$ cat src/rtl/piso_shift_register_if.sv
// rtl/piso_shift_register_if.sv - word handshake, bit strobe and serial-side bundle for the PISO shifter
// The master drives the word and the bit-rate strobe; the slave returns the serial stream and frame markers.
interface piso_shift_register_if #(
   parameter int DATA_WIDTH = 8
);
   logic [DATA_WIDTH-1:0] s_data;
   logic                  s_valid;
   logic                  s_ready;
   logic                  shift_en;
   logic                  sout;
   logic                  sout_valid;
   logic                  frame_start;
   logic                  frame_end;
   logic                  busy;

   modport master (
      output s_data, s_valid, shift_en,
      input  s_ready, sout, sout_valid, frame_start, frame_end, busy
   );

   modport slave (
      input  s_data, s_valid, shift_en,
      output s_ready, sout, sout_valid, frame_start, frame_end, busy
   );
endinterface

$ cat src/rtl/piso_shift_register.sv
// rtl/piso_shift_register.sv - parallel-in serial-out shifter with frame markers and gapless reload
// A word accepted in IDLE, or on the last-bit strobe, appears on sout one clock later.
module piso_shift_register #(
   parameter int   DATA_WIDTH = 8,
   parameter int   MSB_FIRST  = 1,
   parameter logic IDLE_BIT   = 1'b1
) (
   input logic                  clk,
   input logic                  rst,
   piso_shift_register_if.slave bus
);
   localparam int CW = (DATA_WIDTH > 2) ? $clog2(DATA_WIDTH) : 1;
   localparam logic [CW-1:0] LAST_CNT = CW'(DATA_WIDTH - 1);

   typedef enum logic {
      ST_IDLE  = 1'b0,
      ST_SHIFT = 1'b1
   } state_t;

   state_t                r_state;
   logic [DATA_WIDTH-1:0] r_shreg;
   logic [CW-1:0]         r_bit_cnt;
   logic                  r_sout;

   logic                  w_busy;
   logic                  w_last;
   logic                  w_ready;
   logic                  w_xfer;
   logic                  w_load_bit;
   logic                  w_next_bit;
   logic [DATA_WIDTH-1:0] w_shifted;

   assign w_busy  = (r_state == ST_SHIFT);
   assign w_last  = w_busy && (r_bit_cnt == LAST_CNT);
   assign w_ready = !rst && ((r_state == ST_IDLE) || (w_last && bus.shift_en));
   assign w_xfer  = bus.s_valid && w_ready;

   // w_next_bit is the bit that reaches the output end after one zero-filled shift.
   always_comb begin
      if (MSB_FIRST != 0) begin
         w_shifted  = {r_shreg[DATA_WIDTH-2:0], 1'b0};
         w_load_bit = bus.s_data[DATA_WIDTH-1];
         w_next_bit = r_shreg[DATA_WIDTH-2];
      end else begin
         w_shifted  = {1'b0, r_shreg[DATA_WIDTH-1:1]};
         w_load_bit = bus.s_data[0];
         w_next_bit = r_shreg[1];
      end
   end

   always_ff @(posedge clk) begin
      if (rst) begin
         r_state   <= ST_IDLE;
         r_shreg   <= '0;
         r_bit_cnt <= '0;
         r_sout    <= IDLE_BIT;
      end else begin
         case (r_state)
            ST_IDLE: begin
               if (w_xfer) begin
                  r_state   <= ST_SHIFT;
                  r_shreg   <= bus.s_data;
                  r_bit_cnt <= '0;
                  r_sout    <= w_load_bit;
               end
            end
            ST_SHIFT: begin
               if (bus.shift_en) begin
                  if (!w_last) begin
                     r_shreg   <= w_shifted;
                     r_bit_cnt <= r_bit_cnt + 1'b1;
                     r_sout    <= w_next_bit;
                  end else if (w_xfer) begin
                     // Reload on the last-bit strobe keeps the stream gapless.
                     r_shreg   <= bus.s_data;
                     r_bit_cnt <= '0;
                     r_sout    <= w_load_bit;
                  end else begin
                     r_state   <= ST_IDLE;
                     r_sout    <= IDLE_BIT;
                  end
               end
            end
            default: begin
               r_state <= ST_IDLE;
               r_sout  <= IDLE_BIT;
            end
         endcase
      end
   end

   assign bus.s_ready     = w_ready;
   assign bus.sout        = r_sout;
   assign bus.sout_valid  = w_busy;
   assign bus.busy        = w_busy;
   assign bus.frame_start = w_busy && (r_bit_cnt == '0);
   assign bus.frame_end   = w_last;
endmodule

$ cat src/flat_wrapper.sv
// flat-port wrapper written by rule: the top's interface ports become plain ports
module piso_shift_register_flat 
#(
   parameter int   DATA_WIDTH = 8,
   parameter int   MSB_FIRST  = 1,
   parameter logic IDLE_BIT   = 1'b1
)
  (clk, rst, bus_s_data, bus_s_valid, bus_shift_en, bus_s_ready, bus_sout, bus_sout_valid, bus_frame_start, bus_frame_end, bus_busy);
  piso_shift_register_if #(.DATA_WIDTH(DATA_WIDTH)) bus_i ();
  input logic clk;
  input logic rst;
  input wire logic [$bits(bus_i.s_data)-1:0] bus_s_data;
  input wire logic [$bits(bus_i.s_valid)-1:0] bus_s_valid;
  input wire logic [$bits(bus_i.shift_en)-1:0] bus_shift_en;
  output wire logic [$bits(bus_i.s_ready)-1:0] bus_s_ready;
  output wire logic [$bits(bus_i.sout)-1:0] bus_sout;
  output wire logic [$bits(bus_i.sout_valid)-1:0] bus_sout_valid;
  output wire logic [$bits(bus_i.frame_start)-1:0] bus_frame_start;
  output wire logic [$bits(bus_i.frame_end)-1:0] bus_frame_end;
  output wire logic [$bits(bus_i.busy)-1:0] bus_busy;
  assign bus_i.s_data = bus_s_data;
  assign bus_i.s_valid = bus_s_valid;
  assign bus_i.shift_en = bus_shift_en;
  assign bus_s_ready = bus_i.s_ready;
  assign bus_sout = bus_i.sout;
  assign bus_sout_valid = bus_i.sout_valid;
  assign bus_frame_start = bus_i.frame_start;
  assign bus_frame_end = bus_i.frame_end;
  assign bus_busy = bus_i.busy;
  piso_shift_register #(.DATA_WIDTH(DATA_WIDTH), .MSB_FIRST(MSB_FIRST), .IDLE_BIT(IDLE_BIT)) u_core (.clk(clk), .rst(rst), .bus(bus_i));
endmodule
$ cat config.mk
export PLATFORM = ihp-sg13g2
export DESIGN_NAME = piso_shift_register_flat
export DESIGN_NICKNAME = d
export VERILOG_FILES = /design/src/rtl/piso_shift_register_if.sv /design/src/rtl/piso_shift_register.sv /design/src/flat_wrapper.sv
export SDC_FILE = /design/constraint.sdc
export NUM_CORES = 1
export LEC_CHECK = 0
export ABC_AREA = 1
export BUFFER_PORTS_ARGS = -buffer_cell sg13g2_buf_2
export CORE_AREA = 20 20 83 86
export DETAILED_ROUTE_END_ITERATION = 16
export DIE_AREA = 0 0 103 106
export MAX_ROUTING_LAYER = Metal4
export SLEW_MARGIN = 40
export SYNTH_ARGS = -nofsm -noshare
export SYNTH_HDL_FRONTEND = slang
export SYNTH_SLANG_ARGS = --single-unit
$ cat constraint.sdc
create_clock -name clk -period 1.3 [get_ports clk]
set_clock_uncertainty 0.1 [all_clocks]
set_input_delay 0.26 -clock clk [delete_from_list [all_inputs] [get_ports clk]]
set_output_delay 0.26 -clock clk [all_outputs]
set_load 0.03 [all_outputs]
==> results of run 1 <==
-- cell type report --
type                       count  share of cell area [%]
inverter                      15                   6.134
sequential                    12                   37.96
timing repair buffer          25                   13.89
tie                           12                   5.556
clock buffer                   3                   1.736
multi-input combinational     63                   34.72
-- worst max-delay path, cell delays in order (launching register included) --
cell,delay [ns]
dfrbpq_2,0.24
inv_8,0.04
nor2_2,0.05
nor2_2,0.08
inv_2,0.05
nor2_1,0.10
buf_4,0.14
-- logic make-up (layout without fill, tap and decap cells) --
family,Yosys count,in the layout
AOI/OAI and AO/OA,26,26
buffers and inverters,17,43
DFF,12,12
other,1,12
and+or+nand+nor,37,37
-- Yosys cell counts --
cell type / n / share of area (%)
buf_4: 1 / 1.2
inv_8: 1 / 1.4
inv_2: 1 / 0.58
buf_1: 1 / 0.58
nor2_1: 6 / 3.5
inv_1: 13 / 5.6
o21ai_1: 11 / 7.9
dfrbpq_1: 12 / 47
nand2b_1: 2 / 1.4
a21oi_1: 15 / 11
nor4_1: 1 / 0.87
nand3_1: 7 / 5.1
tiehi: 1 / 0.58
nor3_1: 1 / 0.72
nand2_1: 15 / 8.7
nor2_2: 2 / 1.7
nand2_2: 3 / 2.6
-- registers in the layout, indices dropped and copies added, names as in the netlist --
signal,count
u_core.bus.sout,1
u_core.r_bit_cnt,3
u_core.bus.busy,1
u_core.r_shreg,7
-- metrics by stage --
stage,util [%],worst slack (ns),instances
3_3_place_gp,39.90,0.1462,124
4_1_cts,40.63,0.008848,127
2_1_floorplan,-,0.1250,104
6_report,41.54,0.06455,130
3_5_place_dp,39.90,0.1114,124
5_1_grt,41.54,0.009912,130
-- worst max path at each step --
stage                                     startpoint                          endpoint  cells past startpoint
floorplan                 u_core.bus.busy$_SDFF_PP0_                   bus_frame_start                      2
global route              u_core.bus.busy$_SDFF_PP0_                       bus_s_ready                      6
finish                    u_core.bus.busy$_SDFF_PP0_                       bus_s_ready                      6
CTS                 u_core.r_bit_cnt[1]$_SDFFE_PP0P_                       bus_s_ready                      5
global placement                        bus_shift_en  u_core.r_bit_cnt[2]$_SDFFE_PP0P_                      8
detailed placement                      bus_shift_en  u_core.r_bit_cnt[0]$_SDFFE_PP0P_                      9
-- per-layer routing --
layer,track usage [%],vias to the layer above,routed length [um]
Metal5,-,-,0
Metal4,0,0,89
Metal3,4.049,18,846
Metal2,10.02,297,1569
Metal1,-,372,-
-- what timing repair did --
action / CTS / global route
setup buffers: 0 / 3
resized for setup: 0 / 5
endpoints found under the setup margin: 0 / 1
-- power groups by stage --
| stage | Clock [uW] | Sequential, uW | Combinational [uW] |
|---|---|---|---|
| 2_1_floorplan | 0 | 555 | 71.9 |
| 3_3_place_gp | 0 | 551 | 117 |
| 3_5_place_dp | 0 | 551 | 118 |
| 4_1_cts | 130 | 540 | 118 |
| 5_1_grt | 140 | 542 | 140 |
| 6_report | 123 | 542 | 123 |
-- cells in the final DEF (no fill, tap or decap), drive strengths merged --
cell	instances
a21oi	15
buf	28
dfrbpq	12
inv	15
nand2	18
nand2b	2
nand3	7
nor2	8
nor3	1
nor4	1
o21ai	11
tiehi	12
==> impl_metrics.ini, run 1 <==
[pwr]
total_power_uw = 788.8
ir_drop_uv = 5592
power_switching_uw = 165.7
power_density_mw_per_mm2 = 503.2
comb_power_share_pct = 15.7
p_sw_share_pct = 21.00
leakage_uw = 0.1415
p_int_uw = 623.0
clkPwrFrac_pct = 15.6
power_frac_seq_pct = 68.7

[place]
place.gp.congestion = 0.5808
port_buffers = 17
detailed_place_hpwl_um = 1968
dpl_cell_area_mm2 = 0.001506

[floorplanning]
io_pins = 18
die_area_mm2 = 0.01092
start_util_pct = 33.32
n_tap_cell = 0
die_x_um = 103
fp.coreArea_mm2 = 0.003774
die-height_um = 106
num_rows = 16

[global_route]
grt_remaining_overflow = 0
gr-usage-all-layers_pct = 4.616
grt_pass1_vias = 675
grt_pass1_wl_um = 4024
antenna_found_initial = 0
grt_max_degree = 9

[worst_setup_path]
r2r_cells = 9
crit_type = reg -> out
cp_max_fo = 7
required_ns = 0.94
timing.rr.start = u_core.bus.busy$_SDFF_PP0_
cp-end-kind = primary output
reg2reg_slack_ns = 0.15
start_kind = flop
worstPathArrival_ns = 0.88
r2r-end = u_core.r_bit_cnt[0]$_SDFFE_PP0P_

[logic_synthesis]
synth_mux_area_share_pct = 0
synth_comb_area_leader = simple AND/OR/NAND/NOR gates
synth-simple-area-share_pct = 24.53
ys_ff_latch = 12
synth_cell_types = 17
synth_area_mm2 = 0.001257
seq_area_frac_synth_pct = 46.75
post_synth.cell_area_avg_um2 = 13.52
synth_compound_area_share_pct = 18.76
ys_warn_count = 1
netlist_instances = 93
synth_xor_area_share_pct = 0

[cells_and_area]
syn2layout_area_growth_pct = 24.68
fin_area_mm2 = 0.001568
fillCellCount = 252
nNetsFinal = 144
drive_above_1_share_pct = 23.85
multi_input_area_um2 = 544.3
diodes = 0
seq_area_um2 = 595.1

[sta]
post-route-period-util_pct = 95.03
drv_fanout = 0
slew_headroom_pct = 93.35
hold-worst-slack_ns = 0.1815
rsz0062_at_grt = false
drv_slew = 0
finalHoldViolCount = 0
setup_viol = 0
fmax_mhz = 809.4
worstMarginPinSlew_ns = 0.1668
period_minus_slack_ns = 1.235
setup_tns_ns = 0

[clock_network]
insertion_delay_ns = 0.17
cts_buffer_depth = 2
cts.sinks = 12
numCtsBuffers = 3
cts_hold_buf = 0
cts.clk_slew.worst_paths_ns = 0.08
cts_root_buf = buf_2
cts_tree = done
cts_htree_levels = 1

[min_path]
hold_path_end = u_core.r_shreg[0]$_SDFFE_PP0P_
worst_hold_path_type = in -> reg
hold_start = bus_s_data[0]
holdPathStages = 3

[route]
routed_via_density = 5.285
ant_nets = 0
num_vias = 687
routedWlPerCell_um = 19.26
drt-initial-drc-count = 55
finalWirelength_um = 2504
dr.pass1.iters = 4
drc = 0

[run_status]
status = complete, no violations

[flow_run]
maxCapViolations = 0
Power figures use the tool's default switching activity.
==> run 2, diff against run 1 <==
--- a/config.mk
+++ b/config.mk
@@ -10,7 +10,8 @@
 export CORE_AREA = 20 20 83 86
 export DETAILED_ROUTE_END_ITERATION = 16
 export DIE_AREA = 0 0 103 106
-export MAX_ROUTING_LAYER = Metal4
+export GPL_ROUTABILITY_DRIVEN = 0
+export GPL_TIMING_DRIVEN = 0
 export SLEW_MARGIN = 40
 export SYNTH_ARGS = -nofsm -noshare
 export SYNTH_HDL_FRONTEND = slang
==> impl_metrics.ini, run 2 (synthesized netlist as in run 1, its figures left out) <==
[sta]
fmax_mhz = 812.3
setup_tns_ns = 0
finalHoldViolCount = 0
period_minus_slack_ns = 1.231
worst_slack_ns = 0.06894
drv_slew = 0
post-route-period-util_pct = 94.70
slew_headroom_pct = 93.25
worstMarginPinSlew_ns = 0.1691
setup_viol = 0
drv_fanout = 0

[worst_setup_path]
crit_chain = nand3_1 -> nand2_2 -> inv_2 -> nor2_2 -> buf_4
start_kind = flop
crit_slowest_cell = dfrbpq_2
r2r_cells = 10
critPathMaxStageDelay_ns = 0.23
cp-end-kind = primary output
required_ns = 0.94
worstPathArrival_ns = 0.87
crit_type = reg -> out
cp_max_fo = 5
timing.rr.start = u_core.bus.busy$_SDFF_PP0_
r2r-end = u_core.bus.sout$_SDFFE_PP1P_
reg2reg_slack_ns = 0.11

[route]
num_vias = 713
wl_metal3_um = 859
routed_via_density = 5.204
finalWirelength_um = 2661
ant_nets = 0
drt-metal2-wl_um = 1754
routedWlPerCell_um = 19.42
highest_layer = Metal4
dr_wl_metal4_um = 47
drt-initial-drc-count = 49
drc = 0
dr.pass1.iters = 4

[cells_and_area]
reg_top3 = u_core.r_shreg: 7 flops, u_core.r_bit_cnt: 3 flops
nNetsFinal = 151
drive_above_1_share_pct = 25.55
layout_common_cells = 19 x buf_2, 15 x nand2_1, 15 x a21oi_1
layout_commonest_cell = buf_2
largest_register_ffs = 7
diodes = 0
syn2layout_area_growth_pct = 30.30
largest_register = u_core.r_shreg
final_cells = 137

[clock_network]
insertion_delay_ns = 0.17
cts_buffer_depth = 2
cts_hold_buf = 0
cts_htree_levels = 1
cts_tree = done
cts.clk_slew.worst_paths_ns = 0.08
cts_root_buf = buf_2
numCtsBuffers = 3
cts.sinks = 12

[pwr]
ir_drop_uv = 4659
leakage_uw = 0.1357
power_density_mw_per_mm2 = 487.7

[floorplanning]
die_area_mm2 = 0.01092
die_x_um = 103
io_pins = 18
fp.coreArea_mm2 = 0.003774
n_tap_cell = 0
die-height_um = 106
num_rows = 16
start_util_pct = 33.32

[flow_run]
maxCapViolations = 0

[min_path]
hold_start = bus_s_data[0]
holdPathStages = 3
worst_hold_path_type = in -> reg
hold_path_end = u_core.r_shreg[0]$_SDFFE_PP0P_

[run_status]
status = complete, no violations

[place]
detailed_place_hpwl_um = 2017
post-place-ws_ns = -0.1710
port_buffers = 17
dp_cells = 123

[global_route]
grt_pass1_vias = 674
grt_max_degree = 9
grt_pass1_wl_um = 4140
gr-usage-all-layers_pct = 3.439
antenna_found_initial = 0
grt_remaining_overflow = 0
run 2: changes by cell type in the layout (fill, tap and decap cells not counted), sizes merged:
cell,delta
buf,+7
run 2: per-stage QoR:
stage | hold slack, ns | area [um2] | power (uW) | util (%)
2_1_floorplan | 0.1686 | 1337 | 626.6 | -
3_3_place_gp | 0.1816 | 1491 | 665.6 | 39.52
3_5_place_dp | 0.1881 | 1506 | 670.8 | 39.90
4_1_cts | 0.1835 | 1548 | 790.9 | 41.01
5_1_grt | 0.1863 | 1638 | 833.7 | 43.41
6_report | 0.1843 | 1638 | 799.1 | 43.41
run 2: worst max-delay path by stage:
stage               slack (ns)                      endpoint                        startpoint  cells past startpoint
global route            -0.004                   bus_s_ready  u_core.r_bit_cnt[2]$_SDFFE_PP0P_                      5
floorplan                 0.13               bus_frame_start        u_core.bus.busy$_SDFF_PP0_                      2
CTS                       0.03  u_core.bus.sout$_SDFFE_PP1P_        u_core.bus.busy$_SDFF_PP0_                     10
global placement          0.13                   bus_s_ready  u_core.r_bit_cnt[1]$_SDFFE_PP0P_                      5
detailed placement       -0.17  u_core.bus.sout$_SDFFE_PP1P_                               rst                      9
finish                    0.07                   bus_s_ready  u_core.r_bit_cnt[2]$_SDFFE_PP0P_                      5
run 2: cell type report:
cell class / instances / area, um2
buffer: 2 / 21.77
clock buffer: 3 / 27.22
fill: 253 / 2136
inverter: 15 / 97.98
multi-input combinational: 63 / 547.9
sequential: 12 / 595.1
tie: 12 / 87.09
timing repair buffer: 30 / 261.3
run 2: power breakdown:
group          internal (uW)  switching [uW]
clock                   46.4            76.6
combinational           51.0            83.1
sequential               532            9.50
total                    630             169
run 2: critical path, delay by kind of cell, from the launching register on:
kind	cells	cell delay, ns
buffers and inverters	2	0.19
flip-flops	1	0.23
AND/OR/NAND/NOR	3	0.29
run 2: repair_timing:
item	4_1_cts	5_1_grt
setup buffers	0	11
endpoints found under the setup margin	6	5
resized for setup	7	2
pin swaps	0	3
run 2: routing by layer:
layer | up-vias | global-route usage [%]
Metal5 | - | 0
Metal4 | 0 | 0
Metal3 | 15 | 3.720
Metal2 | 310 | 11.22
Metal1 | 388 | -
==> run 3, diff against run 2 <==
--- a/config.mk
+++ b/config.mk
@@ -12,6 +12,7 @@
 export DIE_AREA = 0 0 103 106
 export GPL_ROUTABILITY_DRIVEN = 0
 export GPL_TIMING_DRIVEN = 0
+export SETUP_SLACK_MARGIN = 0.5
 export SLEW_MARGIN = 40
 export SYNTH_ARGS = -nofsm -noshare
 export SYNTH_HDL_FRONTEND = slang
==> impl_metrics.ini, run 3 (synthesized netlist as in run 1, its figures left out) <==
[run_status]
status = complete, no violations

[sta]
drv_fanout = 0
period_minus_slack_ns = 1.284
post-route-period-util_pct = 98.74
drv_slew = 0
hold-worst-slack_ns = 0.1761
setup_viol = 0
slew_headroom_pct = 92.54
rsz0062_at_grt = true
worstMarginPinSlew_ns = 0.1870
fmax_mhz = 779.0
worst_slack_ns = 0.01632
finalHoldViolCount = 0
setup_tns_ns = 0

[floorplanning]
die_area_mm2 = 0.01092
num_rows = 16
n_tap_cell = 0
die-height_um = 106
fp.coreArea_mm2 = 0.003774
die_x_um = 103
io_pins = 18
start_util_pct = 33.32

[global_route]
gr-usage-all-layers_pct = 5.067
antenna_found_initial = 0
grt_pass1_wl_um = 5896
grt_remaining_overflow = 0
grt_max_degree = 9
grt_pass1_vias = 871

[worst_setup_path]
worstPathArrival_ns = 1.24
crit_type = reg -> reg
start_kind = flop
required_ns = 1.26
cp-end-kind = flop
cp_max_fo = 4

[clock_network]
cts.sinks = 12
insertion_delay_ns = 0.17
cts_htree_levels = 1
cts_hold_buf = 0
numCtsBuffers = 3
cts_buffer_depth = 2
cts_root_buf = buf_2
cts_tree = done
cts.clk_slew.worst_paths_ns = 0.07

[route]
drt-metal2-wl_um = 1928
routedWlPerCell_um = 23.61
dr.pass1.iters = 4
finalWirelength_um = 3778
routed_via_density = 5.400
drt-initial-drc-count = 136
wl_metal3_um = 1291
ant_nets = 0
num_vias = 864
drc = 0
dr_wl_metal4_um = 557

[place]
port_buffers = 17
post-place-ws_ns = -0.1513
detailed_place_hpwl_um = 2015
dp_cells = 123

[cells_and_area]
diodes = 0
drive_above_1_share_pct = 37.50
largest_register = u_core.r_shreg
final_cells = 160
reg_top3 = u_core.r_shreg: 7 flops, u_core.r_bit_cnt: 3 flops
nNetsFinal = 173
syn2layout_area_growth_pct = 72.87
largest_register_ffs = 7
layout_commonest_cell = buf_2
layout_common_cells = 23 x buf_2, 21 x buf_1, 13 x nand2_1

[pwr]
ir_drop_uv = 2654
leakage_uw = 0.1186
power_density_mw_per_mm2 = 425.7

[min_path]
worst_hold_path_type = in -> reg

[flow_run]
maxCapViolations = 0
==> run 3: cell types whose count changed in the layout (fill, tap and decap cells not counted), moves of 2 or more <==
cell / delta
a21oi_1: -5
buf_16: +5
buf_8: +8
buf_2: +4
buf_1: +8
nand2_2: +2
buf_4: -2
a21oi_2: +5
nand2_1: -2
==> run 3: critical path, cell delays in order, from the launching register on <==
cell	delay, ns
dfrbpq_2	0.21
nand3_1	0.12
nand2_2	0.08
buf_2	0.10
inv_4	0.03
nor2_2	0.07
buf_1	0.08
buf_1	0.06
buf_1	0.06
buf_1	0.07
nand3_1	0.09
a21oi_2	0.09
==> run 3: area by class of cell <==
cell class	instances	area, um2
Timing Repair Buffer	52	696.7
Buffer	2	59.88
Inverter	15	101.6
Sequential cell	12	596.9
Clock buffer	4	34.47
Multi-Input combinational cell	63	596.9
Fill cell	212	1600
Tie cell	12	87.09
==> run 3: final timing paths <==
path | start | endpoint | slack, ns | cells after the start
min reg2reg | u_core.r_shreg[4]$_SDFFE_PP0P_ | u_core.r_shreg[4]$_SDFFE_PP0P_ | 0.21 | 2
max reg2reg | u_core.r_bit_cnt[1]$_SDFFE_PP0P_ | u_core.r_shreg[0]$_SDFFE_PP0P_ | 0.02 | 11
max | u_core.r_bit_cnt[1]$_SDFFE_PP0P_ | u_core.r_shreg[0]$_SDFFE_PP0P_ | 0.02 | 11
min | rst | u_core.r_shreg[3]$_SDFFE_PP0P_ | 0.18 | 4
==> run 3: what timing repair did <==
item                       in CTS  in global routing
setup endpoints to repair      18                 18
hold endpoints to repair        0                  0
setup buffers                  30                  3
pin swaps                      13                  8
cloned                          0                  0
resized for setup              32                 16
==> run 3: power by group <==
group / internal [uW] / switching, uW / total, uW
Clock: 54.9 / 81.6 / 137
Sequential: 533 / 9.36 / 543
Combinational: 131 / 115 / 246
==> run 3: through the flow <==
| stage | util [%] | instance area [um2] | total power [uW] |
|---|---|---|---|
| 6_report | 57.60 | 2174 | 925.2 |
| 5_1_grt | 57.60 | 2174 | 967.1 |
| 4_1_cts | 54.09 | 2041 | 889.3 |
| 3_5_place_dp | 40.63 | 1533 | 673.9 |
| 3_3_place_gp | 40.24 | 1519 | 669.6 |
| 2_1_floorplan | - | 1364 | 631.0 |
==> run 3: routing by layer <==
metal   vias up  share of wire [%]  GRT usage, %
Metal2      369                 51         15.54
Metal3       63                 34         5.596
Metal1      432                  -             -
Metal5        -                  0             0
Metal4        0                 15        0.8276
